File: src/rtl/tremolo_mc.sv
// Multichannel tremolo: one shared LFO amplitude-modulates CH lanes through a single
// time-multiplexed DW x 9 multiplier, presenting all lanes together with one valid pulse.
module tremolo_mc #(
  parameter int unsigned DW      = 24,
  parameter int unsigned CH      = 2,
  parameter int unsigned PHASE_W = 24
) (
  input  logic                  clk_i,
  input  logic                  arst_n_i,
  input  logic                  sample_tick_i,
  input  logic [CH*DW-1:0]      data_i,
  input  logic [PHASE_W-1:0]    phase_inc_i,
  input  logic [1:0]            wave_i,
  input  logic [7:0]            level_i,
  input  logic                  spread_i,
  input  logic                  enable_i,
  output logic [CH*DW-1:0]      data_o,
  output logic                  valid_o,
  output logic                  busy_o,
  output logic                  overrun_o
);

  localparam int unsigned LW = (CH > 1) ? $clog2(CH) : 1;
  localparam int unsigned CW = $clog2(CH) + 1;
  localparam int unsigned SH = PHASE_W - $clog2(CH);

  localparam logic [1:0] StIdle = 2'd0;
  localparam logic [1:0] StRun  = 2'd1;
  localparam logic [1:0] StDone = 2'd2;

  logic [1:0]          state_q, state_d;
  logic [CW-1:0]       ch_cnt_q;
  logic [PHASE_W-1:0]  acc_q, acc_snap_q;
  logic [DW-1:0]       snap_q [CH];
  logic [DW-1:0]       shadow_q [CH];
  logic [1:0]          wave_q;
  logic [7:0]          level_q;
  logic                spread_q, enable_q;
  logic [8:0]          g_q, g_d;
  logic                s1_vld_q;
  logic [LW-1:0]       s1_lane_q;
  logic [CH*DW-1:0]    data_q, shadow_flat;
  logic                valid_q, ovr_q;

  logic                tick_accept, s0_act, s1_last;
  logic [LW-1:0]       lane0;
  logic [PHASE_W-1:0]  lane_off, p;
  logic [7:0]          u, m;
  logic [15:0]         lm;
  logic signed [DW-1:0] x, y;
  logic signed [DW+8:0] prod;

  assign busy_o      = (state_q != StIdle);
  assign tick_accept = sample_tick_i && (state_q == StIdle);
  assign s0_act      = (state_q == StRun) && (ch_cnt_q < CW'(CH));
  assign lane0       = ch_cnt_q[LW-1:0];

  // Stage 0: per-lane LFO phase, waveform and gain.
  always_comb begin
    lane_off = spread_q ? (PHASE_W'(lane0) << SH) : '0;
    p        = acc_snap_q + lane_off;
    u        = p[PHASE_W-1 -: 8];
    m        = 8'd0;
    case (wave_q)
      2'd0:    m = u[7] ? ~{u[6:0], 1'b0} : {u[6:0], 1'b0};
      2'd1:    m = u[7] ? 8'd0 : 8'd255;
      2'd2:    m = 8'd255 - u;
      default: m = u;
    endcase
    lm  = 16'(level_q) * 16'(m);
    g_d = 9'd256 - {1'b0, lm[15:8]};
  end

  // Stage 1: the only wide multiplier, shared across lanes.
  always_comb begin
    x       = snap_q[s1_lane_q];
    prod    = x * $signed({1'b0, g_q});
    y       = enable_q ? prod[DW+7:8] : x;
    s1_last = s1_vld_q && (s1_lane_q == LW'(CH - 1));
  end

  always_comb begin
    shadow_flat = '0;
    for (int k = 0; k < int'(CH); k++) begin
      shadow_flat[k*DW +: DW] = shadow_q[k];
    end
  end

  always_comb begin
    state_d = state_q;
    case (state_q)
      StIdle:  if (sample_tick_i) state_d = StRun;
      StRun:   if (s1_last) state_d = StDone;
      StDone:  state_d = StIdle;
      default: state_d = StIdle;
    endcase
  end

  always_ff @(posedge clk_i or negedge arst_n_i) begin
    if (!arst_n_i) begin
      state_q    <= StIdle;
      ch_cnt_q   <= '0;
      acc_q      <= '0;
      acc_snap_q <= '0;
      wave_q     <= '0;
      level_q    <= '0;
      spread_q   <= 1'b0;
      enable_q   <= 1'b0;
      g_q        <= '0;
      s1_vld_q   <= 1'b0;
      s1_lane_q  <= '0;
      data_q     <= '0;
      valid_q    <= 1'b0;
      ovr_q      <= 1'b0;
      for (int k = 0; k < int'(CH); k++) begin
        snap_q[k]   <= '0;
        shadow_q[k] <= '0;
      end
    end else begin
      state_q  <= state_d;
      valid_q  <= (state_q == StDone);
      ovr_q    <= sample_tick_i && busy_o;
      s1_vld_q <= s0_act;
      if (sample_tick_i) acc_q <= acc_q + phase_inc_i;
      if (tick_accept) begin
        ch_cnt_q   <= '0;
        acc_snap_q <= acc_q;
        wave_q     <= wave_i;
        level_q    <= level_i;
        spread_q   <= spread_i;
        enable_q   <= enable_i;
        for (int k = 0; k < int'(CH); k++) begin
          snap_q[k] <= data_i[k*DW +: DW];
        end
      end
      if (s0_act) begin
        ch_cnt_q  <= ch_cnt_q + 1'b1;
        g_q       <= g_d;
        s1_lane_q <= lane0;
      end
      if (s1_vld_q) shadow_q[s1_lane_q] <= y;
      if (state_q == StDone) data_q <= shadow_flat;
    end
  end

  assign data_o    = data_q;
  assign valid_o   = valid_q;
  assign overrun_o = ovr_q;

endmodule
File: config.mk
export PLATFORM = ihp-sg13g2
export DESIGN_NAME = tremolo_mc
export DESIGN_NICKNAME = d
export VERILOG_FILES = /design/src/rtl/tremolo_mc.sv
export SDC_FILE = /design/constraint.sdc
export NUM_CORES = 1
export LEC_CHECK = 0
export ABC_AREA = 1
export BUFFER_PORTS_ARGS = -buffer_cell sg13g2_buf_4
export CORE_MARGIN = 24
export CORE_UTILIZATION = 55
export DETAILED_ROUTE_END_ITERATION = 16
export MAX_ROUTING_LAYER = Metal4
export PLACE_DENSITY = 0.74
export SYNTH_ARGS = -nofsm -noshare
export SYNTH_HDL_FRONTEND = slang
export SYNTH_SLANG_ARGS = --single-unit
File: constraint.sdc
create_clock -name clk_i -period 6.1 [get_ports clk_i]
set_clock_uncertainty 0.15 [all_clocks]
set_input_delay 0.915 -clock clk_i [delete_from_list [all_inputs] [get_ports clk_i]]
set_output_delay 0.915 -clock clk_i [all_outputs]
set_load 0.05 [all_outputs]
* Word level (Yosys, flattened, before mapping)
Index checks and enable logic that the tools add are counted.
Storage, ports and cells: bits in read-only memories 0, memory bits (writable) 0, memories kept 0, bits in latches 0, register bits 221
Cells by class: equality and inequality tests 6, bitwise gates (word level) 2, order comparisons 3, multiplexer cells 16, div/mod/pow operators 0, shift-type cells 0, multipliers 2, reduce and logical (&&, ||, !) cells 10, add/sub/neg operators 5
Operators with widths (count):
- 24-bit two-way mux | 6
- 24-bit adder | 2
- 48-bit bitwise mux | 1
- 24-bit by 10-bit multiplier with 32-bit output | 1
- 24-bit demux with 1-bit select | 1
- 8-bit case mux with 3 select lines | 1
- 8-bit by 8-bit multiplier with 16-bit output | 1
- 8-bit two-way mux | 2
- 9-bit by 8-bit subtractor with 9-bit output, first input constant | 1
- 2-bit two-way mux | 4
- 8-bit NOT | 1
- 8-bit subtractor, first input constant | 1
- 1-bit logical AND | 5
- 2-bit by 1-bit == test with 1-bit output, second input constant | 2
- 2-bit == test, second input constant | 2
- 2-bit logical NOT | 2
- 2-bit inequality test, second input constant | 2
- 2-bit case mux with 2 select lines | 1
- 2-bit nonzero test | 2
- 2-bit by 1-bit adder with 2-bit output, second input constant | 1
- 2-bit greater-or-equal comparator, second input constant | 1
- 2-bit by 1-bit < comparator with 1-bit output, second input constant | 1
- 2-bit < comparator, second input constant | 1
- 1-bit NOT with 2-bit output | 1
- 2-bit AND reduction | 1

* Depth between registers and ports, before layout
Gate-level depths: netlist of run 1.
depth after elaboration 7, mapped depth 53

* Worst setup path after synthesis of run 1
OpenSTA, ideal clock, no wires.
path type input-to-reg, start point input port phase_inc_i[1], end point register acc_q[23], arrival 3.565 ns, setup slack 2.269 ns, stages 36, buffers on the path 0, cell sequence xnor2_1 nor2_1 a21oi_1 nor2_1 a21oi_1 nor2_1 a21oi_1 a21oi_1 o21ai_1 a21oi_1 o21ai_1 o21ai_1 nand2_1 nand2_1 nand2_1 nand2_1 a21oi_1 o21ai_1 inv_1 a21o_1 nor2_1 nor2b_1 nor2_1 nor2b_1 o21ai_1 nand2b_1 nand3_1 and2_1 nand2b_1 nand2b_1 nand3b_1 nand2b_1 nand2_1 xor2_1 nand2_1 nand2_1
On the way: word-level cells in the longest chain between the ends 1
Ends and longest elaborated chain:
- start: declaration | line 12 | input logic [PHASE_W-1:0] phase_inc_i,
- 24-bit adder | line 124 | if (sample_tick_i) acc_q <= acc_q + phase_inc_i;
- end signal: assignment | line 124
- end: declaration | line 33 | logic [PHASE_W-1:0] acc_q, acc_snap_q;
Every way passes these cells. A chain may end at the register's enable or synchronous reset.

* Worst setup path in the final report of run 1
start point register s1_lane_q, end point register shadow_q (netlist bit shadow_flat[20])
On the way: word-level cells in the longest chain between the ends 7, elaborated cells on any way between the ends 12, classes of those cells mul (1); order compare (2); mux (7); bitwise (1); reduce/logical (1)
Ends and longest elaborated chain:
- start: declaration | line 41 | logic [LW-1:0] s1_lane_q;
- start signal: assignment | line 139 | s1_lane_q <= lane0;
- 1-bit NOT with 2-bit output (not written as such) * | line 76, 141
- 24-bit two-way mux (not written as such) (3 in series) | line 76 | x = snap_q[s1_lane_q];
- 24-bit by 10-bit multiplier with 32-bit output | line 77 | prod = x * $signed({1'b0, g_q});
- 24-bit two-way mux | line 78 | y = enable_q ? prod[DW+7:8] : x;
- 48-bit bitwise mux * | line 141 | if (s1_vld_q) shadow_q[s1_lane_q] <= y;
- end signal: indexed assignment | line 141
- end: declaration | line 35 | logic [DW-1:0] shadow_q [CH];
Mark *: on every way between the ends. The rest lies on a longest branch, timed or not. The select of a mux whose other input is x is not followed.

==> run metrics, run 1 <==
status finished clean; setup bufs post-CTS 0; final WL between 60 and 70 mm; worst-skew pair later-pin latency 0.30 ns; via count between 15k and 20k; wire length on Metal2 about 31 mm; area of the multi-input gates 22000 µm²; Unique masters post-synth 33; CTS tree built; Die Ht 299 µm; Reg-to-Reg Start s1_lane_q; CP max-delay cell o21ai_1; first-pass GRT wire length 100 mm; Seq cells post-synth ~200; worst path required time between 6 and 7 ns; mean routed wirelength per cell approximately 22 µm; initial core utilization between 50 and 60%; core area between 60000 and 70000 µm²; maximum vdd drop 9.05 mV; TritonCTS Buffers 31; largest area contributor in the netlist dfrbpq_1; DIE WIDTH 299 µm; setup TNS 0 ns; wire length on Metal4 approximately 1.8 mm; unrepaired setup endpoints after global routing false; IO Pins between 100 and 150; Via density 5.75; Min-Delay Path Class reg -> reg; power per standard cell area 117 nW/µm²; Total GRT Usage about an eighth; largest net degree at the start of global routing 9; Pre-Repair DR Iteration Count 4; period utilization between 70% and 80%; Final #Nets 2965; Clock Pin Slew Worst Setup and Hold Paths 0.03 ns; Hold Vio Cnt, Final 0; Crit path arrival time 4.46 ns; post-route insts no fill 2879; Startpoint Class flop; Die ar. 89400 µm²; top cell type's share of synthesized area between 20 and 30%; register area 10000 µm²; hold buffers post-CTS 0; H-Tree Depth 2; Post-Synthesis Cells 2702; min Tclk post-route ~4.4 ns; Syn Area/Cell approximately 13 µm²; # fillers approximately 3.3k; post-DP HPWL 51.6 mm; Port Buffer Count 137; share of layout cells above drive strength 1 10.5%; placed insts 2845; dpl ws 1.73 ns; commonest non-fill, non-tap cells in the layout nand2_1 (465), nor2_1 (376), xor2_1 (255); Cell Area, Synth 34600 µm²; Final Wtd Congestion slightly below 0.7; Final ANT Viol Nets 0; Ant. Diodes 0; Setup CP Type reg -> reg; max-slew violations 0; Max Cap Viol 0; initial antenna violation count 0; fmax 226 MHz; # setup viols final 0; Critical Path Start s1_lane_q; largest buffer count on any clock path 3; cell mode on critical path nand2_2; Leakage 1720 nW; commonest non-fill, non-tap cell in the layout nand2_1; syn nets approximately 2.8k; DRC viols 0; clock root cell buf_8; synth warn 1; Worst slew margin 80.3%; top cells by area, synth dfrbpq_1 (29%), xor2_1 (11%), nand2_1 (9.7%); Largest stage delay, worst path about 0.43 ns; Layout Utilization 61.1%; max-fanout violation count 0; min-delay src ch_cnt_q[1]; DR WL Metal3 29.4 mm; TAP cells 0; vias in the first global route approximately 17k; Slew @ Worst Pin 0.494 ns; row count 65; gr ovfl total 0; fin worst setup slack 1.68 ns; Crit Path Max Fanout 8; area grow syn2layout 8.67%; crit end category flop; clk sink count 205; PostCTS Resize Cnt 0; sequential area share after synthesis between 20% and 30%; Initial DRC Count 776
worst max-delay path: cells and delay by family (launching register included):
kind                   cells  cell delay [ns]
buffers and inverters      2             0.35
AO/OA/AOI/OAI              2             0.60
flip-flops                 1             0.29
XOR/XNOR                   9             1.42
AND/OR/NAND/NOR           23             1.51
area by class of cell:
cell class	count	area share, %
repair buffers	260	7.66
flip-flops and latches	205	26.7
inverters	213	3.38
multi-input cells	2167	58.5
clock buffers	34	3.75
cells by family (layout without fill, tap and decap cells):
family	count (synthesis)	in the layout	synth area share, %
AO/OA/AOI/OAI	382	382	10.8
XOR/XNOR	467	467	19.6
buffers and inverters	330	507	7.40
flip-flops	205	205	29.0
multiplexers	94	94	4.92
AND/OR/NAND/NOR	1224	1224	28.3
state kept, by name (all words and copies together) (netlist names), 8 cells and up:
register     flops
shadow_flat     48
snap_q          48
data_o          48
acc_q           24
g_q              9
acc_snap_q       8
level_q          8
cells in the mapped netlist (all sizes together):
| cell | instances |
|---|---|
| nand2 | 531 |
| mux2 | 94 |
| nand2b | 99 |
| nand3 | 89 |
| or2 | 11 |
| nand3b | 5 |
| o21ai | 91 |
| nor2b | 30 |
| a221oi | 2 |
| dfrbpq | 205 |
| and2 | 57 |
| a21oi | 228 |
| xor2 | 255 |
| buf | 117 |
| a22oi | 4 |
| a21o | 57 |
| nor2 | 391 |
| xnor2 | 212 |
| nor3 | 11 |
| inv | 213 |
stage by stage:
stage | hold slack (ns) | instance area (µm²) | power (mW)
finish | 0.117 | 37600 | 4.38
global route | 0.126 | 37600 | 4.60
CTS | 0.119 | 37600 | 4.39
detailed placement | 0.104 | 36200 | 3.27
global placement | 0.100 | 36200 | 3.24
floorplan | 0.110 | 34600 | 3.06
layer usage:
metal   track usage (%)  share of wire, %  up-vias
Metal1                -                 -     8999
Metal2             20.7                50     7270
Metal3             15.8                47      299
Metal4            0.172               2.9        0
Metal5                -                 0        -
final timing paths:
path / endpoint / slack [ns] / cells past startpoint
worst min-delay path: s1_vld_q / 0.12 / 1
worst max-delay path: shadow_flat[20] / 1.68 / 36
worst max register to register: shadow_flat[20] / 1.68 / 36
min in group asynchronous: acc_q[7] / 0.87 / 2
worst min register to register: s1_vld_q / 0.12 / 1
max in group asynchronous: shadow_flat[32] / 3.88 / 6
report_power, final:
part,switching (mW),total (mW),internal (mW)
combinational,0.695,1.28,0.582
sequential,0.0513,1.99,1.94
clock,0.382,1.12,0.734
(Power assumes the default switching activity.)
==> run 2, diff against run 1 <==
clock period = 4.5 ns   (was 6.1 ns; I/O delays follow)
==> run metrics, run 2 (synthesis results as in run 1) <==
commonest non-fill, non-tap cell in the layout nand2_1; Final #Nets 2983; area of the multi-input gates 22000 µm²; Setup CP Type reg -> reg; worst path required time around 4.5 ns; unrepaired setup endpoints after global routing false; Die Ht between 200 and 300 µm; Hold Vio Cnt, Final 0; commonest non-fill, non-tap cells in the layout nand2_1 (464), nor2_1 (376), xor2_1 (255); status finished clean; row count 65; TritonCTS Buffers 31; Pre-Repair DR Iteration Count 5; # setup viols final 0; max-slew violations 0; post-DP HPWL 52.8 mm; first-pass GRT wire length around 100 mm; crit end category flop; area grow syn2layout 9.10%; setup TNS 0 ns; Finished Cell Area 37800 µm²; IO Pins 138; gr ovfl total 0; Final ANT Viol Nets 0; TAP cells 0; Initial DRC Count between 800 and 900; Switching Share 25.9%; Final Wtd Congestion 0.677; Slew @ Worst Pin between 0.5 and 0.6 ns; DRC viols 0; power per standard cell area around 160 nW/µm²; vias in the first global route 16.6k; Port Buffer Count approximately 140; mean routed wirelength per cell 22.0 µm; Startpoint Class flop; CP max-delay cell dfrbpq_2; Comb power frac 29.2%; Max Cap Viol 0; Ant. Diodes 0; register area 10000 µm²; Die ar. 89400 µm²; max-fanout violation count 0; initial antenna violation count 0; via count about 17k; DIE WIDTH approximately 300 µm; clk sink count 205; Largest stage delay, worst path 0.25 ns; Crit Path Max Fanout 7; H-Tree Depth 2; Clk network pwr share 25.5%; fmax around 240 MHz; final WL 63.8 mm; # fillers 3329; Via density around 5.7; Worst slew margin 78.5%; Internal Power ~4.4 mW; cell mode on critical path nand2_2; Net Switching between 1.5 and 2 mW; initial core utilization 56.3%; Total GRT Usage 12.7%; Clock Pin Slew Worst Setup and Hold Paths 0.03 ns; worst-skew pair later-pin latency between 0.3 and 0.4 ns; largest buffer count on any clock path 3; min Tclk post-route 4.10 ns; period utilization about nine tenths; Placed Area 36300 µm²; hold buffers post-CTS 0; core area 61600 µm²; Crit path arrival time 4.13 ns; CTS tree built; largest net degree at the start of global routing 9; maximum vdd drop 6.91 mV; sequential power share a little under half; Min-Delay Path Class reg -> reg; Leakage 1690 nW; share of layout cells above drive strength 1 10.8%; clock root cell buf_8
-- run 2: cell count changes in the layout (fill, tap and decap cells not counted), sizes merged --
cell | previous run | this run
buf | 294 | 312
-- run 2: power groups by stage --
| stage | clock network [mW] | logic, mW | registers [mW] |
|---|---|---|---|
| floorplan | 0 | 1.45 | 2.69 |
| global placement | 0 | 1.67 | 2.71 |
| detailed placement | 0 | 1.73 | 2.72 |
| CTS | 1.53 | 1.74 | 2.70 |
| global route | 1.59 | 1.95 | 2.71 |
| finish | 1.52 | 1.74 | 2.70 |
-- run 2: final cells by class --
class / instances / share of cell area (%)
clock buffer: 34 / 3.74
multi-input combinational: 2167 / 58.3
sequential: 205 / 26.6
inverter: 213 / 3.37
timing repair buffer: 278 / 8.00
-- run 2: worst paths after layout --
| check | from | cells past startpoint | end | slack, ns |
|---|---|---|---|---|
| max in group asynchronous | arst_n_i | 5 | snap_q[28] | 2.77 |
| hold reg to reg | shadow_flat[2] | 2 | data_o[2] | 0.14 |
| setup reg to reg | s1_lane_q | 41 | shadow_flat[20] | 0.40 |
| hold / removal | shadow_flat[2] | 2 | data_o[2] | 0.14 |
| min in group asynchronous | arst_n_i | 1 | acc_q[3] | 0.45 |
| setup / recovery | s1_lane_q | 41 | shadow_flat[20] | 0.40 |
-- run 2: metal layers --
| layer | GRT usage (%) | wire, µm | part of all wire [%] |
|---|---|---|---|
| Metal5 | - | 0 | 0 |
| Metal4 | 0.206 | 2030 | 3.2 |
| Metal3 | 16.0 | 29700 | 47 |
| Metal2 | 21.2 | 32100 | 50 |
-- run 2: through the flow --
stage	instances	setup WS [ns]	total power [mW]	utilization (%)	hold WS, ns
finish	2897	0.403	5.96	61.4	0.140
global route	2897	0.00161	6.26	61.4	0.167
CTS	2884	0.269	5.97	61.2	0.141
detailed placement	2850	0.285	4.44	58.9	0.140
global placement	2850	0.450	4.39	58.9	0.122
floorplan	2702	0.909	4.14	-	0.110
-- run 2: timing repair --
action	4_1_cts	5_1_grt
setup buffers	0	13
resized for setup	0	4
setup endpoints to repair	0	18
endpoints found under the hold margin	0	0
-- run 2: critical path: cells and delay by family, from the launching register on --
kind / cells / cell delay [ns]
buffers and inverters: 4 / 0.44
AND/OR/NAND/NOR: 28 / 1.93
XOR/XNOR: 8 / 1.05
AO/OA/AOI/OAI: 1 / 0.15
flip-flops: 1 / 0.25
==> run 3, diff against run 2 <==
ABC_CLOCK_PERIOD_IN_PS = 4500   (was default)
MAX_ROUTING_LAYER = default   (was Metal4)
==> run metrics, run 3 (synthesis results as in run 1) <==
period utilization about nine tenths; Port Buffer Count 137; core area a little over 60000 µm²; area grow syn2layout 9.09%; gr ovfl total 0; crit end category flop; worst-skew pair later-pin latency 0.31 ns; Finished Cell Area 37800 µm²; largest net degree at the start of global routing 9; TritonCTS Buffers 31; Startpoint Class flop; status finished clean; Reg-to-Reg Start s1_lane_q; Total GRT Usage 9.22%; initial core utilization 56.3%; maximum vdd drop 6.90 mV; initial antenna violation count 0; Largest stage delay, worst path about 0.25 ns; via count between 15k and 20k; Comb power frac 29.2%; commonest non-fill, non-tap cell in the layout nand2_1; CP max-delay cell dfrbpq_2; setup TNS 0 ns; CTS tree built; TAP cells 0; WHS 0.141 ns; Final ANT Viol Nets 0; mean routed wirelength per cell roughly 22 µm; Clk network pwr share 25.5%; fmax 243 MHz; max-fanout violation count 0; vias in the first global route 16.6k; # setup viols final 0; unrepaired setup endpoints after global routing false; Hold Vio Cnt, Final 0; Via density 5.74; post-DP HPWL 52.8 mm; hold buffers post-CTS 0; Min-Delay Path Class reg -> reg; dpl ws 0.285 ns; min-delay src shadow_flat[2]; max-slew violations 0; DRC viols 0; Critical Path Start s1_lane_q; Clock Pin Slew Worst Setup and Hold Paths 0.03 ns; clk sink count just over 200; Initial DRC Count 885; Max Cap Viol 0; row count 65; H-Tree Depth 2; setup slack, reg-to-reg 0.39 ns; Net Switching about 1.5 mW; Ant. Diodes 0; wire length on Metal2 ~32 mm; commonest non-fill, non-tap cells in the layout nand2_1 (464), nor2_1 (376), xor2_1 (255); Crit Path Max Fanout 7; Layout Utilization 61.4%; IO Pins about 140; cell mode on critical path nand2_2; sequential power share 45.3%; final WL 63.8 mm; Pre-Repair DR Iteration Count 5; DR WL Metal3 slightly below 30 mm; Final #Nets just under 3k; min Tclk post-route 4.11 ns; Crit path arrival time roughly 4.2 ns; Final Wtd Congestion 0.544; Switching Share 25.9%; wire length on Metal4 1.99 mm; largest buffer count on any clock path 3; first-pass GRT wire length 102 mm; Die Ht 299 µm; Internal Power 4.41 mW; Worst slew margin 78.2%; power per standard cell area between 150 and 200 nW/µm²; worst path required time 4.54 ns; Leakage 1690 nW; Slew @ Worst Pin 0.547 ns; clock root cell buf_8; DIE WIDTH 299 µm; Setup CP Type reg -> reg; Die ar. 89400 µm²; share of layout cells above drive strength 1 between 10% and 20%; Placed Area approximately 36000 µm²; fin worst setup slack 0.390 ns
run 3: path summary, 6_finish.rpt:
kind,to,depth (start not counted)
hold / removal,data_o[2],2
setup reg to reg,shadow_flat[23],44
hold reg to reg,data_o[2],2
max in group asynchronous,snap_q[28],5
setup / recovery,shadow_flat[23],44
min in group asynchronous,acc_q[3],1
run 3: layer usage:
metal / GRT usage, % / part of all wire, % / vias up
Metal5: 0 / 0.0031 / -
Metal4: 0.206 / 3.1 / 2
Metal3: 16.0 / 47 / 349
Metal2: 21.2 / 50 / 7249
Metal1: - / - / 9041
run 3: final cells by class:
cell class,instances,area [µm²]
clock buffer,34,1410
fill,3329,23800
inverter,213,1270
multi-input combinational,2167,22000
sequential,205,10000
timing repair buffer,278,3020
run 3: power groups by stage:
stage | clock network, mW | logic, mW | registers, mW
floorplan | 0 | 1.45 | 2.69
detailed placement | 0 | 1.73 | 2.72
global placement | 0 | 1.67 | 2.71
CTS | 1.53 | 1.74 | 2.70
finish | 1.52 | 1.74 | 2.70
global route | 1.59 | 1.95 | 2.71
run 3: critical path: cells and delay by family (launching register included):
kind | cells | cell delay [ns]
xor gates and xnor gates | 7 | 0.94
and+or+nand+nor | 33 | 2.22
buffers and inverters | 4 | 0.44
DFF | 1 | 0.25
run 3: stage by stage:
step | cells | total power [mW]
floorplan | 2702 | 4.14
global placement | 2850 | 4.39
detailed placement | 2850 | 4.44
CTS | 2884 | 5.97
global route | 2897 | 6.26
finish | 2897 | 5.96
run 3: repair_timing:
| action | CTS | global route |
|---|---|---|
| setup buffers | 0 | 13 |
| gates resized for setup | 0 | 4 |
| setup endpoints to repair | 0 | 18 |
